--- config.mk ---
export PLATFORM = ihp-sg13g2
export DESIGN_NAME = arbitro_display_flat
export DESIGN_NICKNAME = d
export VERILOG_FILES = /design/src/rtl/arbitro_display_if.sv /design/src/rtl/arbitro_display.sv /design/src/flat_wrapper.sv
export SDC_FILE = /design/constraint.sdc
export NUM_CORES = 1
export LEC_CHECK = 0
export BUFFER_PORTS_ARGS = -buffer_cell sg13g2_buf_2
export CAP_MARGIN = 20
export CORE_UTILIZATION = 39
export CTS_CLUSTER_SIZE = 6
export DETAILED_ROUTE_END_ITERATION = 10
export HOLD_SLACK_MARGIN = 0.03
export PLACE_DENSITY = 0.73
export SETUP_SLACK_MARGIN = 0.3
export SLEW_MARGIN = 20
export SYNTH_ARGS = -nofsm -noshare
export SYNTH_HDL_FRONTEND = slang
export SYNTH_SLANG_ARGS = --single-unit
--- constraint.sdc ---
create_clock -name i_Clk -period 1.1 [get_ports i_Clk]
set_clock_uncertainty 0.05 [all_clocks]
set_input_delay 0.11 -clock i_Clk [delete_from_list [all_inputs] [get_ports i_Clk]]
set_output_delay 0.11 -clock i_Clk [all_outputs]
set_load 0.03 [all_outputs]
--- src/rtl/arbitro_display_if.sv ---
// Requester/display bundle for the two-port display digit arbiter.
interface arbitro_display_if #(
  parameter int unsigned P_DATA_W = 4
) ();
  logic                i_Req_A;
  logic [1:0]          i_Dig_A;
  logic [P_DATA_W-1:0] i_Val_A;
  logic                i_Req_B;
  logic [1:0]          i_Dig_B;
  logic [P_DATA_W-1:0] i_Val_B;
  logic                i_Frame;
  logic                o_Ack_A;
  logic                o_Ack_B;
  logic [P_DATA_W-1:0] o_Datos1;
  logic [P_DATA_W-1:0] o_Datos2;
  logic [P_DATA_W-1:0] o_Datos3;
  logic [P_DATA_W-1:0] o_Datos4;
  logic                o_Pend;

  modport master (
    output i_Req_A, i_Dig_A, i_Val_A, i_Req_B, i_Dig_B, i_Val_B, i_Frame,
    input  o_Ack_A, o_Ack_B, o_Datos1, o_Datos2, o_Datos3, o_Datos4, o_Pend
  );

  modport slave (
    input  i_Req_A, i_Dig_A, i_Val_A, i_Req_B, i_Dig_B, i_Val_B, i_Frame,
    output o_Ack_A, o_Ack_B, o_Datos1, o_Datos2, o_Datos3, o_Datos4, o_Pend
  );
endinterface

--- src/rtl/arbitro_display.sv ---
// Round-robin arbiter for two four-phase digit writers into a shadow bank,
// committed to the display bank only on a frame strobe so a scan never tears.
module arbitro_display #(
  parameter int unsigned P_DATA_W = 4
) (
  input  logic               i_Clk,
  input  logic               i_Rst,
  arbitro_display_if.slave   bus
);

  localparam int unsigned N_DIG = 4;

  typedef enum logic [1:0] {
    IDLE  = 2'd0,
    ACK_A = 2'd1,
    ACK_B = 2'd2
  } state_t;

  state_t              state_q, state_d;
  logic                ptr_b_q, ptr_b_d;
  logic                ack_a_q, ack_a_d;
  logic                ack_b_q, ack_b_d;
  logic                dirty_q, dirty_d;
  logic                wr_en_c;
  logic [1:0]          wr_idx_c;
  logic [P_DATA_W-1:0] wr_val_c;
  logic                commit_c;
  logic [P_DATA_W-1:0] shadow_q [N_DIG];
  logic [P_DATA_W-1:0] commit_q [N_DIG];

  // Next state, grant and shadow-write decode
  always_comb begin
    state_d  = state_q;
    ptr_b_d  = ptr_b_q;
    wr_en_c  = 1'b0;
    wr_idx_c = bus.i_Dig_A;
    wr_val_c = bus.i_Val_A;
    unique case (state_q)
      IDLE: begin
        if (bus.i_Req_A && (!bus.i_Req_B || !ptr_b_q)) begin
          state_d  = ACK_A;
          ptr_b_d  = 1'b1;
          wr_en_c  = 1'b1;
        end else if (bus.i_Req_B) begin
          state_d  = ACK_B;
          ptr_b_d  = 1'b0;
          wr_en_c  = 1'b1;
          wr_idx_c = bus.i_Dig_B;
          wr_val_c = bus.i_Val_B;
        end
      end
      ACK_A: if (!bus.i_Req_A) state_d = IDLE;
      ACK_B: if (!bus.i_Req_B) state_d = IDLE;
      default: state_d = IDLE;
    endcase
    ack_a_d  = (state_d == ACK_A);
    ack_b_d  = (state_d == ACK_B);
    // A commit copies the pre-write shadow; a same-edge write keeps dirty set
    commit_c = bus.i_Frame && dirty_q;
    dirty_d  = wr_en_c || (dirty_q && !commit_c);
  end

  always_ff @(posedge i_Clk or negedge i_Rst) begin
    if (!i_Rst) begin
      state_q <= IDLE;
      ptr_b_q <= 1'b0;
      ack_a_q <= 1'b0;
      ack_b_q <= 1'b0;
      dirty_q <= 1'b0;
    end else begin
      state_q <= state_d;
      ptr_b_q <= ptr_b_d;
      ack_a_q <= ack_a_d;
      ack_b_q <= ack_b_d;
      dirty_q <= dirty_d;
    end
  end

  // Shadow and committed digit banks
  always_ff @(posedge i_Clk or negedge i_Rst) begin
    if (!i_Rst) begin
      for (int i = 0; i < N_DIG; i++) begin
        shadow_q[i] <= '0;
        commit_q[i] <= '0;
      end
    end else begin
      if (wr_en_c) shadow_q[wr_idx_c] <= wr_val_c;
      if (commit_c) begin
        for (int i = 0; i < N_DIG; i++) commit_q[i] <= shadow_q[i];
      end
    end
  end

  assign bus.o_Ack_A  = ack_a_q;
  assign bus.o_Ack_B  = ack_b_q;
  assign bus.o_Pend   = dirty_q;
  assign bus.o_Datos1 = commit_q[0];
  assign bus.o_Datos2 = commit_q[1];
  assign bus.o_Datos3 = commit_q[2];
  assign bus.o_Datos4 = commit_q[3];

endmodule

--- src/flat_wrapper.sv ---
// flat-port wrapper written by rule: the top's interface ports become plain ports
module arbitro_display_flat 
#(
  parameter int unsigned P_DATA_W = 4
)
  (i_Clk, i_Rst, bus_i_Req_A, bus_i_Dig_A, bus_i_Val_A, bus_i_Req_B, bus_i_Dig_B, bus_i_Val_B, bus_i_Frame, bus_o_Ack_A, bus_o_Ack_B, bus_o_Datos1, bus_o_Datos2, bus_o_Datos3, bus_o_Datos4, bus_o_Pend);
  arbitro_display_if #(.P_DATA_W(P_DATA_W)) bus_i ();
  input  logic i_Clk;
  input  logic i_Rst;
  input wire logic [$bits(bus_i.i_Req_A)-1:0] bus_i_Req_A;
  input wire logic [$bits(bus_i.i_Dig_A)-1:0] bus_i_Dig_A;
  input wire logic [$bits(bus_i.i_Val_A)-1:0] bus_i_Val_A;
  input wire logic [$bits(bus_i.i_Req_B)-1:0] bus_i_Req_B;
  input wire logic [$bits(bus_i.i_Dig_B)-1:0] bus_i_Dig_B;
  input wire logic [$bits(bus_i.i_Val_B)-1:0] bus_i_Val_B;
  input wire logic [$bits(bus_i.i_Frame)-1:0] bus_i_Frame;
  output wire logic [$bits(bus_i.o_Ack_A)-1:0] bus_o_Ack_A;
  output wire logic [$bits(bus_i.o_Ack_B)-1:0] bus_o_Ack_B;
  output wire logic [$bits(bus_i.o_Datos1)-1:0] bus_o_Datos1;
  output wire logic [$bits(bus_i.o_Datos2)-1:0] bus_o_Datos2;
  output wire logic [$bits(bus_i.o_Datos3)-1:0] bus_o_Datos3;
  output wire logic [$bits(bus_i.o_Datos4)-1:0] bus_o_Datos4;
  output wire logic [$bits(bus_i.o_Pend)-1:0] bus_o_Pend;
  assign bus_i.i_Req_A = bus_i_Req_A;
  assign bus_i.i_Dig_A = bus_i_Dig_A;
  assign bus_i.i_Val_A = bus_i_Val_A;
  assign bus_i.i_Req_B = bus_i_Req_B;
  assign bus_i.i_Dig_B = bus_i_Dig_B;
  assign bus_i.i_Val_B = bus_i_Val_B;
  assign bus_i.i_Frame = bus_i_Frame;
  assign bus_o_Ack_A = bus_i.o_Ack_A;
  assign bus_o_Ack_B = bus_i.o_Ack_B;
  assign bus_o_Datos1 = bus_i.o_Datos1;
  assign bus_o_Datos2 = bus_i.o_Datos2;
  assign bus_o_Datos3 = bus_i.o_Datos3;
  assign bus_o_Datos4 = bus_i.o_Datos4;
  assign bus_o_Pend = bus_i.o_Pend;
  arbitro_display #(.P_DATA_W(P_DATA_W)) u_core (.i_Clk(i_Clk), .i_Rst(i_Rst), .bus(bus_i));
endmodule
# After elaboration in Yosys (flattened, before gate mapping)
# Index checks and enable logic that the tools add are counted.
dict set report totals {
  output_inout_bits 19
  regBits 38
  in_bits 17
  elab_cells 51
}
dict set report classes {
  bitwise 1
  reduce_logical 12
  order_cmp 2
  n_eq_ne 4
  n_mux 19
}
# op count
set ops {}
lappend ops {{bitwise mux 16 bit} 1}
lappend ops {{2-to-1 mux 4 bit} 4}
lappend ops {{2-to-1 mux 2 bit} 7}
lappend ops {{demux 4 bit (select 2 bit)} 1}
lappend ops {{case mux 2 bit (3 select lines)} 1}
lappend ops {{2-to-1 mux 1 bit} 5}
lappend ops {{equality test 2 x 1 -> 1 bit (second input constant)} 2}
lappend ops {{equality test 2 bit (second input constant)} 2}
lappend ops {{logical AND 1 bit} 4}
lappend ops {{greater-or-equal comparator 3 bit (second input constant)} 1}
lappend ops {{logical NOT 1 bit} 3}
lappend ops {{less-than comparator 3 x 1 -> 1 bit (second input constant)} 1}
lappend ops {{NOT 2 -> 3 bit} 1}
lappend ops {{logical NOT 2 bit} 1}
lappend ops {{logical OR 1 bit} 2}
lappend ops {{AND reduction 2 bit} 1}
lappend ops {{nonzero test 2 bit} 1}

# Longest topological paths before layout
# Gate-level depths: netlist (run 1).
dict set report logic_depth {
  ltp_word 11
  ltp_mapped 4
  mapped_depth_nobuf 4
}

# Least setup slack after synthesis (run 1)
# Ideal clock, no wire load.
dict set report synth_timing {
  path_kind {flip-flop to flip-flop}
  start {register u_core.bus.o_Ack_B (netlist name)}
  end {register u_core.shadow_q[4] (netlist name)}
  required_time_ps 912
  path_stages_with_launch 5
  synth_period_minus_slack_ps 1134
  setup_ps 138
  arrival_time_ps 946
  path_slack_ps -34
  n_path_buf 0
  path_cell_list {dfrbpq_1 > nand2b_2 > or4_1 > nor2b_2 > a221oi_1}
}
# item line
set synth_rtl {}
lappend synth_rtl {{to (signal, indexed assignment)} arbitro_display.sv:87} ;# if (wr_en_c) shadow_q[wr_idx_c] <= wr_val_c;
lappend synth_rtl {{to (decl)} arbitro_display.sv:28} ;# logic [P_DATA_W-1:0] shadow_q [N_DIG];

# Final worst setup path (run 1)
dict set report layout_timing {
  start {register u_core.state_q[0]}
  end {register u_core.shadow_q[13] (netlist name)}
}
dict set report layout_via {
  elab_chain_len 8
  word_cells_on_any_way 11
  cone_classes {order compare: 2; mux: 6; bitwise: 1; reduce/logical: 2}
}
# item line
set layout_lines {}
lappend layout_lines {{from (decl)} arbitro_display.sv:19} ;# state_t state_q, state_d;
lappend layout_lines {{from (signal assigned)} arbitro_display.sv:71} ;# state_q <= state_d;
lappend layout_lines {{logical NOT 2 bit (*)} arbitro_display.sv:38} ;# unique case (state_q)
lappend layout_lines {{2-to-1 mux 2 bit} arbitro_display.sv:38}
lappend layout_lines {{NOT 2 -> 3 bit (not written as such)} arbitro_display.sv:87}
lappend layout_lines {{greater-or-equal comparator 3 bit (not written as such) or less-than comparator 3 x 1 -> 1 bit (tied branches)} arbitro_display.sv:87}
lappend layout_lines {{logical AND 1 bit (not written as such)} arbitro_display.sv:87}
lappend layout_lines {{2-to-1 mux 4 bit (not written as such)} arbitro_display.sv:87}
lappend layout_lines {{demux 4 bit (select 2 bit)} arbitro_display.sv:87}
lappend layout_lines {{bitwise mux 16 bit} arbitro_display.sv:87}
# Every way passes the cells marked *; elsewhere a longest branch is shown, timed or not.
# A chain may end at the register's enable or synchronous reset.

==> flow_summary.toml, run 1 <==
[worst_setup_path]
reg2reg_from = "u_core.state_q[0]"
r2r-end = "u_core.shadow_q[13]"
cp.arrival_ps = 1000
worstSetupPathType = "reg2reg"
worst_setup_path_start_kind = "flop"
path_max_fanout = 7
required_ps = 1140
reg2reg_depth = 6
crit_path_end_kind = "flop"
r2r_setup_slack_ps = 140

[floorplan]
row_count = 22
pin_count = 36
die_y_microns = 122
start_util_pct = 41.1
coreArea_sq_um = 7190
nWellTaps = 0
die_area_sq_um = 14900
die_w_microns = 122

[cts]
clkLatencyLatePin_ps = 220
cts.sinks = 36
cts.clk_slew.worst_paths_ps = 40
cts_tree = "built"
cts_buffer_depth = 2
htree_levels = 3
root_buffer = "buf_4"
cts_buffers = 9

[worst_hold_path]
hold_path_depth = 3
hp-start = "bus_i_Val_A[3]"
hold_path_class = "in2reg"
hold_end = "u_core.shadow_q[7]"

[pwr]
combPwrFrac_pct = 28.7
peakVddDrop_uv = 9360
p_switching_uw = 1260
seqPwrFrac_pct = 57.4
switching_share_pct = 26.6
p_int_uw = 3470
power_density_nw_per_um2 = 1190
leakagePower_uw = 0.230
clockPowerShare_pct = 13.9

[layout]
area.sequential_sq_um = 1770
fillers = 392
drive_above_1_share_pct = 35.2
nets = 262
syn2layout_area_growth_pct = 34.4
multi_input_area_sq_um = 1090
antenna_cells = 0

[place]
dp_hpwl_microns = 4350
io_buffers = 35
gp_congestion = 0.479

[global_routing]
grt_pass1_vias = 1437
grt_max_degree = 9
grt_usage_pct = 5.69
grt_pass1_wl_microns = 8970
grt-ovfl-total = 0
antenna_found_initial = 0

[sta]
fin_crit_ps = 956
fmax_mhz = 1050
tightestPinTransition_ps = 248
rsz0062_at_grt = "true"
fin_crit_sh_pct = 86.9
setup_tns_ps = 0
drv_fanout = 0
drv_slew = 0
setup_viol = 0
hold_viol = 0
hold_ws_ps = 42.2
slew_headroom_pct = 90.1

[yosys]
synth.distinct_cells = 22
ys_ff_latch = 36
synthCells = 164
ys_seq_area_share_pct = 59.7
synth_fp_nets = 181
syn_area_sq_um = 2960
syn_area_per_cell_sq_um = 18.0
yosysWarnings = 1

[drt]
wl_metal2_microns = 3270
avgViaCountPerCell = 5.80
vias = 1449
wl_metal3_microns = 2540
route.metal4.wl_microns = 212
detail-route-antenna-nets = 0
routedWlPerCell_microns = 24.1
top_layer = "Metal4"
wl_microns = 6020
first_iter_violations = 78
firstDrtPassIters = 4
drc_errors = 0

[outcome]
status = "complete, no violations"

[run]
drv_cap = 0
-- final cells by class --
class	count	share of cell area [%]
sequential	36	44.6
timing repair buffer	73	20.2
multi-input combinational	100	27.4
inverter	25	3.43
clock buffer	12	3.84
clock inverter	4	0.548
-- per-stage QoR --
| step | area (sq um) | std cells | util, % | total power, uW | worst slack [ps] |
|---|---|---|---|---|---|
| after floorplan | 2960 | 164 | - | 3450 | 71.6 |
| after global placement | 3400 | 214 | 47.3 | 3870 | 68.8 |
| after detailed placement | 3400 | 214 | 47.3 | 3910 | 57.2 |
| after CTS | 3760 | 241 | 52.3 | 4650 | 144 |
| after global routing | 3970 | 250 | 55.3 | 4990 | 80.3 |
| final | 3970 | 250 | 55.3 | 4730 | 144 |
-- registers in the layout, indices dropped and copies added (netlist names) --
register / flops
u_core.shadow_q: 16
u_core.bus.o_Pend: 1
u_core.bus.o_Datos2: 4
u_core.ptr_b_q: 1
u_core.bus.o_Datos4: 4
u_core.bus.o_Ack_B: 1
u_core.state_q: 1
u_core.bus.o_Datos1: 4
u_core.bus.o_Datos3: 4
-- cell usage in the layout (no fill, tap or decap), types with 2 or more instances in the layout --
master         count
nand2b_2           2
dlygate4sd3_1      6
buf_1             18
buf_8              6
buf_4              9
nor4_2             5
a221oi_1          16
nand2_1           16
a21oi_2            3
inv_1             29
o21ai_1           17
nor2b_2            3
a21oi_1            2
nor2_2             6
nand4_1            2
dfrbpq_1          32
nand2b_1           5
nor2_1            14
buf_2             45
dfrbpq_2           4
-- layer usage --
metal | track usage [%] | up-vias
Metal1 | - | 765
Metal5 | 0 | -
Metal4 | 0.160 | 0
Metal3 | 9.34 | 52
Metal2 | 13.8 | 632
-- kinds of logic after synthesis --
logic type      Yosys count  share of synthesized area, %
simple gates             61                          19.4
compound gates           38                          15.0
flops                    36                          59.7
buf+inv                  28                          5.34
mux                       1                         0.614
-- critical path, stage by stage, from the launching register on --
cell,delay [ps]
dfrbpq_2,190
buf_8,90
nor2b_2,90
nand4_1,160
buf_2,150
nor2_2,60
a221oi_1,40
-- synthesized netlist by cell type --
master	number	area share, %
a21oi_1	3	0.92
a21oi_2	2	0.98
a221oi_1	16	7.9
and2_1	2	0.61
buf_1	3	0.74
dfrbpq_1	36	60
inv_1	25	4.6
mux2_1	1	0.61
nand2_1	17	4.2
nand2b_1	5	1.5
nand2b_2	2	0.98
nand4_1	2	0.74
nor2_1	20	4.9
nor2b_1	1	0.31
nor2b_2	2	0.86
nor3_1	2	0.61
nor4_1	1	0.37
nor4_2	4	2.9
o21ai_1	17	5.2
or2_1	1	0.31
or4_1	1	0.49
or4_2	1	0.55
-- how the worst max path moves through the flow --
stage                                   from                  end  slack, ps  cells after the start
after global routing      u_core.bus.o_Ack_B   u_core.shadow_q[7]         80                      4
after detailed placement   u_core.state_q[0]  u_core.shadow_q[13]         60                      5
after floorplan            u_core.state_q[0]  u_core.shadow_q[10]         70                      4
final                      u_core.state_q[0]  u_core.shadow_q[13]        140                      6
after CTS                 u_core.bus.o_Ack_B   u_core.shadow_q[7]        140                      4
after global placement     u_core.state_q[0]   u_core.shadow_q[1]         70                      5
-- what timing repair did --
action	in CTS	in global routing
endpoints found under the setup margin	31	30
hold buffers	4	2
setup buffers	7	7
pin swaps	10	6
resized for setup	18	19
endpoints found under the hold margin	4	2
-- power groups by stage --
stage | registers (uW) | logic (uW) | clock network [uW]
3_3_place_gp | 2720 | 1150 | 0
5_1_grt | 2760 | 1490 | 739
6_report | 2710 | 1360 | 659
4_1_cts | 2720 | 1260 | 678
2_1_floorplan | 3010 | 436 | 0
3_5_place_dp | 2740 | 1170 | 0
No activity file was read; power rests on OpenSTA's default activity.
==> inputs of run 2 (changes only) <==
--- a/config.mk
+++ b/config.mk
@@ -19 +19,2 @@
 export SYNTH_SLANG_ARGS = --single-unit
+export TNS_END_PERCENT = 10
==> constraint.sdc (replaced) <==
create_clock -name i_Clk -period 1.1 [get_ports i_Clk]
set_clock_uncertainty 0.05 [all_clocks]
set_input_delay 0 -clock i_Clk [delete_from_list [all_inputs] [get_ports i_Clk]]
set_output_delay 0 -clock i_Clk [all_outputs]
set_load 0.03 [all_outputs]
==> run 2 against run 1 <==
  * The run now ends with negative hold slack unresolved
  * Maximum frequency is 3.5% lower
  * Sequential power hardly changed
  * Design area shrank 3.3%
  * Hold slack lost 88 ps
  * Clock power decreased by 5.9%
==> flow_summary.toml, run 2 (synthesis gave the netlist of run 1 again) <==
[outcome]
status = "finished, violations left"
violations = "negative hold slack"

[drt]
wl_metal2_microns = 3070
firstDrtPassIters = 4
route.metal4.wl_microns = 199
first_iter_violations = 99
top_layer = "Metal4"
wl_microns = 5710
vias = 1389
avgViaCountPerCell = 5.60
drc_errors = 0
routedWlPerCell_microns = 23.0
detail-route-antenna-nets = 0
wl_metal3_microns = 2440

[cts]
cts_tree = "built"
htree_levels = 3
cts.clk_slew.worst_paths_ps = 40
root_buffer = "buf_4"
cts.sinks = 36
clkLatencyLatePin_ps = 230
cts_buffer_depth = 2
cts_buffers = 9

[sta]
tightestPinTransition_ps = 222
setup_tns_ps = 0
slew_headroom_pct = 91.1
drv_fanout = 0
hold_viol = 2
rsz0062_at_grt = "true"
fmax_mhz = 1010
drv_slew = 0
fin_crit_sh_pct = 90.1
fin_crit_ps = 991
setup_viol = 0
hold_ws_ps = -45.8

[worst_setup_path]
worstSetupPathType = "reg2reg"
setup.worst_path.start = "u_core.bus.o_Ack_B"
cp.arrival_ps = 1020
reg2reg_depth = 5
critPathCapture = "u_core.shadow_q[13]"
crit_path_end_kind = "flop"
worst_setup_path_start_kind = "flop"
r2r_setup_slack_ps = 110
reg2reg_from = "u_core.bus.o_Ack_B"
path_max_fanout = 5
r2r-end = "u_core.shadow_q[13]"
required_ps = 1130

[layout]
largest_register = "u_core.shadow_q"
final_cell_mix = "buf_2 (42), dfrbpq_1 (33), inv_1 (29)"
final_common_cell = "buf_2"
largest_reg_flops = 16
antenna_cells = 0
drive_above_1_share_pct = 27.8
nets = 263
fillers = 433
syn2layout_area_growth_pct = 30.0
fin_area_sq_um = 3840

[pwr]
peakVddDrop_uv = 7510
p_total_uw = 4540
seqPwrFrac_pct = 59.6
p_switching_uw = 1200
switching_share_pct = 26.4
clockPowerShare_pct = 13.6
p_int_uw = 3350
leakagePower_uw = 0.227
power_density_nw_per_um2 = 1180
combPwrFrac_pct = 26.8

[floorplan]
row_count = 22
nWellTaps = 0
start_util_pct = 41.1
pin_count = 36
die_area_sq_um = 14900
die_w_microns = 122
coreArea_sq_um = 7190
die_y_microns = 122

[place]
gp_congestion = 0.502
dp_hpwl_microns = 4250
io_buffers = 35
placed_area_sq_um = 3410

[run]
drv_cap = 0

[global_routing]
grt-ovfl-total = 0
antenna_found_initial = 0
grt_pass1_wl_microns = 9080
grt_max_degree = 9
grt_usage_pct = 5.73
grt_pass1_vias = 1470

[worst_hold_path]
hold_path_class = "in2reg"
==> run 2: changes by cell type in the layout (fill, tap and decap cells not counted), moves of 3 or more <==
cell	delta
nor2_1	+6
buf_2	-3
buf_8	-6
nor2_2	-6
dlygate4sd3_1	+6
==> run 2: repair_timing <==
action,in CTS,in global routing
pin swaps,5,2
setup buffers,6,1
hold buffers,11,1
resized for setup,6,1
endpoints found under the hold margin,24,3
endpoints found under the setup margin,29,39
==> run 2: final cells by class <==
| type | instances | area [sq um] | share of cell area, % |
|---|---|---|---|
| sequential | 36 | 1770 | 46.1 |
| multi-input combinational | 100 | 1050 | 27.4 |
| timing repair buffer | 74 | 729 | 19.0 |
| inverter | 25 | 136 | 3.54 |
| clock buffer | 9 | 131 | 3.40 |
| clock inverter | 4 | 21.8 | 0.567 |
==> run 2: worst min path at each step <==
stage                      from                  to  cells after the start
CTS                 bus_i_Req_B  u_core.bus.o_Ack_B                      3
detailed placement  bus_i_Frame   u_core.bus.o_Pend                      2
finish              bus_i_Req_B  u_core.bus.o_Ack_B                      3
global placement    bus_i_Frame   u_core.bus.o_Pend                      2
floorplan           bus_i_Frame   u_core.bus.o_Pend                      1
global route        bus_i_Req_B  u_core.bus.o_Ack_B                      3
==> run 2: critical path, stage by stage, from the launching register on <==
cell and delay (ps):
dfrbpq_2 180, nand2b_2 130, buf_2 100, nor4_2 160
a21oi_2 80, a221oi_1 140
==> run 2: power by group through the flow <==
stage | clock network, uW | logic [uW] | registers [uW]
2_1_floorplan | 0 | 432 | 3010
3_3_place_gp | 0 | 1160 | 2710
3_5_place_dp | 0 | 1160 | 2740
4_1_cts | 635 | 1230 | 2710
5_1_grt | 689 | 1360 | 2750
6_report | 620 | 1220 | 2710
==> run 2: metrics by stage <==
step | utilization, % | setup WS (ps) | instances
2_1_floorplan | - | 71.6 | 164
3_3_place_gp | 47.4 | 121 | 216
3_5_place_dp | 47.4 | 86.6 | 216
4_1_cts | 53.1 | 130 | 246
5_1_grt | 53.5 | 24.3 | 248
6_report | 53.5 | 109 | 248
==> run 2: routing by layer <==
| metal | up-vias | GRT usage (%) |
|---|---|---|
| Metal2 | 607 | 14.2 |
| Metal1 | 759 | - |
| Metal3 | 23 | 9.11 |
| Metal4 | 0 | 0.192 |
| Metal5 | - | 0 |
==> inputs of run 3 (changes only) <==
- RECOVER_POWER: default -> 25
==> run 3 against run 2 <==
  * The flow still finishes with violations (negative hold slack)
  * Wire length is 0.33% lower
  * Design area shrank 0.52%
  * Non-clock buffer count stayed put
  * Core utilization decreased by 0.28 points
  * Setup slack got worse by 4.6 ps
  * Clock-buffer cell count unchanged
  * Critical path depth unchanged
  * Combinational power shrank 3%
  * First-iteration DRC count shrank 7.1%
  * Via count about the same
  * Final cell count unchanged
  * Global-route usage did not move
  * Critical endpoint unchanged
  * Largest power group unchanged
  * Highest routed layer unchanged
==> flow_summary.toml, run 3 (synthesis gave the netlist of run 1 again) <==
[outcome]
status = "finished, violations left"
violations = "negative hold slack"

[worst_setup_path]
cp_slowest_cell = "dfrbpq_2"
reg2reg_depth = 5
worst_setup_path_start_kind = "flop"
cp.arrival_ps = 1030
worstSetupPathType = "reg2reg"
crit_path_end_kind = "flop"
required_ps = 1130
r2r_setup_slack_ps = 100
max_stage_delay_ps = 180
path_cells = "nand2b_2, buf_2, nor4_2, a21oi_2, a221oi_1"
path_max_fanout = 5
r2r-end = "u_core.shadow_q[13]"
path_buf_inv = 1
crit_family = "simple AND/OR/NAND/NOR gates"
reg2reg_from = "u_core.bus.o_Ack_B"

[drt]
firstDrtPassIters = 4
drc_errors = 0
avgViaCountPerCell = 5.60
vias = 1390
detail-route-antenna-nets = 0
first_iter_violations = 92
wl_microns = 5690
routedWlPerCell_microns = 23.0

[place]
gp_congestion = 0.502
dp.cells = 216
io_buffers = 35
dp_hpwl_microns = 4250

[layout]
area.sequential_sq_um = 1770
nets = 263
fillers = 432
final_common_cell = "dfrbpq_1"
syn2layout_area_growth_pct = 29.3
antenna_cells = 0
final_cell_mix = "dfrbpq_1 (33), buf_2 (31), buf_1 (30)"
final_util_pct = 53.2
fin_cells = 248
multi_input_area_sq_um = 1050
largest_reg_flops = 16
largest_register = "u_core.shadow_q"
drive_above_1_share_pct = 23.4

[global_routing]
grt-ovfl-total = 0
grt_usage_pct = 5.73
grt_pass1_vias = 1470
grt_max_degree = 9
antenna_found_initial = 0
grt_pass1_wl_microns = 9080

[floorplan]
row_count = 22
nWellTaps = 0
die_area_sq_um = 14900
die_y_microns = 122
start_util_pct = 41.1
pin_count = 36
coreArea_sq_um = 7190
die_w_microns = 122

[sta]
fmax_mhz = 1000
setup_tns_ps = 0
slew_headroom_pct = 91.1
fin_crit_ps = 995
fin_crit_sh_pct = 90.5
drv_fanout = 0
setup_viol = 0
hold_ws_ps = -45.8
drv_slew = 0
hold_viol = 2
tightestPinTransition_ps = 222
rsz0062_at_grt = "true"

[pwr]
leakagePower_uw = 0.228
peakVddDrop_uv = 7520
power_density_nw_per_um2 = 1180
p_total_uw = 4510

[cts]
cts.sinks = 36
cts_tree = "built"
clkLatencyLatePin_ps = 230
htree_levels = 3
cts_buffers = 9
root_buffer = "buf_4"
cts.clk_slew.worst_paths_ps = 40
cts_buffer_depth = 2

[worst_hold_path]
hp-start = "bus_i_Req_B"
hold_path_class = "in2reg"
hold_path_depth = 3
hold_end = "u_core.bus.o_Ack_B"

[run]
drv_cap = 0
[run 3: stage by stage]
step                      cell area, sq um  hold slack, ps  setup WS, ps
after floorplan                       2960            31.5          71.6
after global placement                3410             108           121
after detailed placement              3410             115          86.6
after CTS                             3810           -61.5           130
after global routing                  3820           -64.3          24.3
final                                 3820           -45.8           105
[run 3: worst max-delay path by stage]
stage                                   from                  end  slack [ps]  depth (start not counted)
after global placement     u_core.state_q[0]  u_core.shadow_q[14]         120                          4
after global routing      u_core.bus.o_Ack_B  u_core.shadow_q[13]          20                          5
after floorplan            u_core.state_q[0]  u_core.shadow_q[10]          70                          4
final                     u_core.bus.o_Ack_B  u_core.shadow_q[13]         100                          5
after detailed placement      u_core.ptr_b_q  u_core.shadow_q[13]          90                          5
after CTS                 u_core.bus.o_Ack_B  u_core.shadow_q[13]         130                          5
[run 3: power breakdown]
| group | total (uW) | internal [uW] | switching (uW) |
|---|---|---|---|
| Sequential | 2700 | 2570 | 136 |
| Combinational | 1180 | 435 | 750 |
| Clock | 620 | 310 | 310 |
| Total | 4510 | 3310 | 1200 |
[run 3: cell type report]
| class | instances | area share [%] |
|---|---|---|
| flip-flops and latches | 36 | 46.3 |
| multi-input cells | 100 | 27.6 |
| repair buffers | 74 | 18.6 |
| inverters | 25 | 3.56 |
| clock buffers | 9 | 3.42 |
| clock inverters | 4 | 0.570 |
[run 3: worst min-delay path: cells and delay by family]
family                 cells  cell delay (ps)
buffers and inverters      1               70
and+or+nand+nor            2              120
[run 3: timing repair]
| action | in CTS | in global routing |
|---|---|---|
| gates resized for setup | 6 | 1 |
| setup buffers | 6 | 1 |
| endpoints found under the setup margin | 29 | 39 |
| endpoints found under the hold margin | 24 | 3 |
| hold buffers | 11 | 1 |
| pin swaps | 5 | 2 |
[run 3: routing by layer]
metal | vias up | routed length (microns) | track usage [%]
Metal1 | 759 | - | -
Metal5 | - | 0 | 0
Metal2 | 612 | 3130 | 14.2
Metal4 | 0 | 127 | 0.192
Metal3 | 19 | 2440 | 9.11
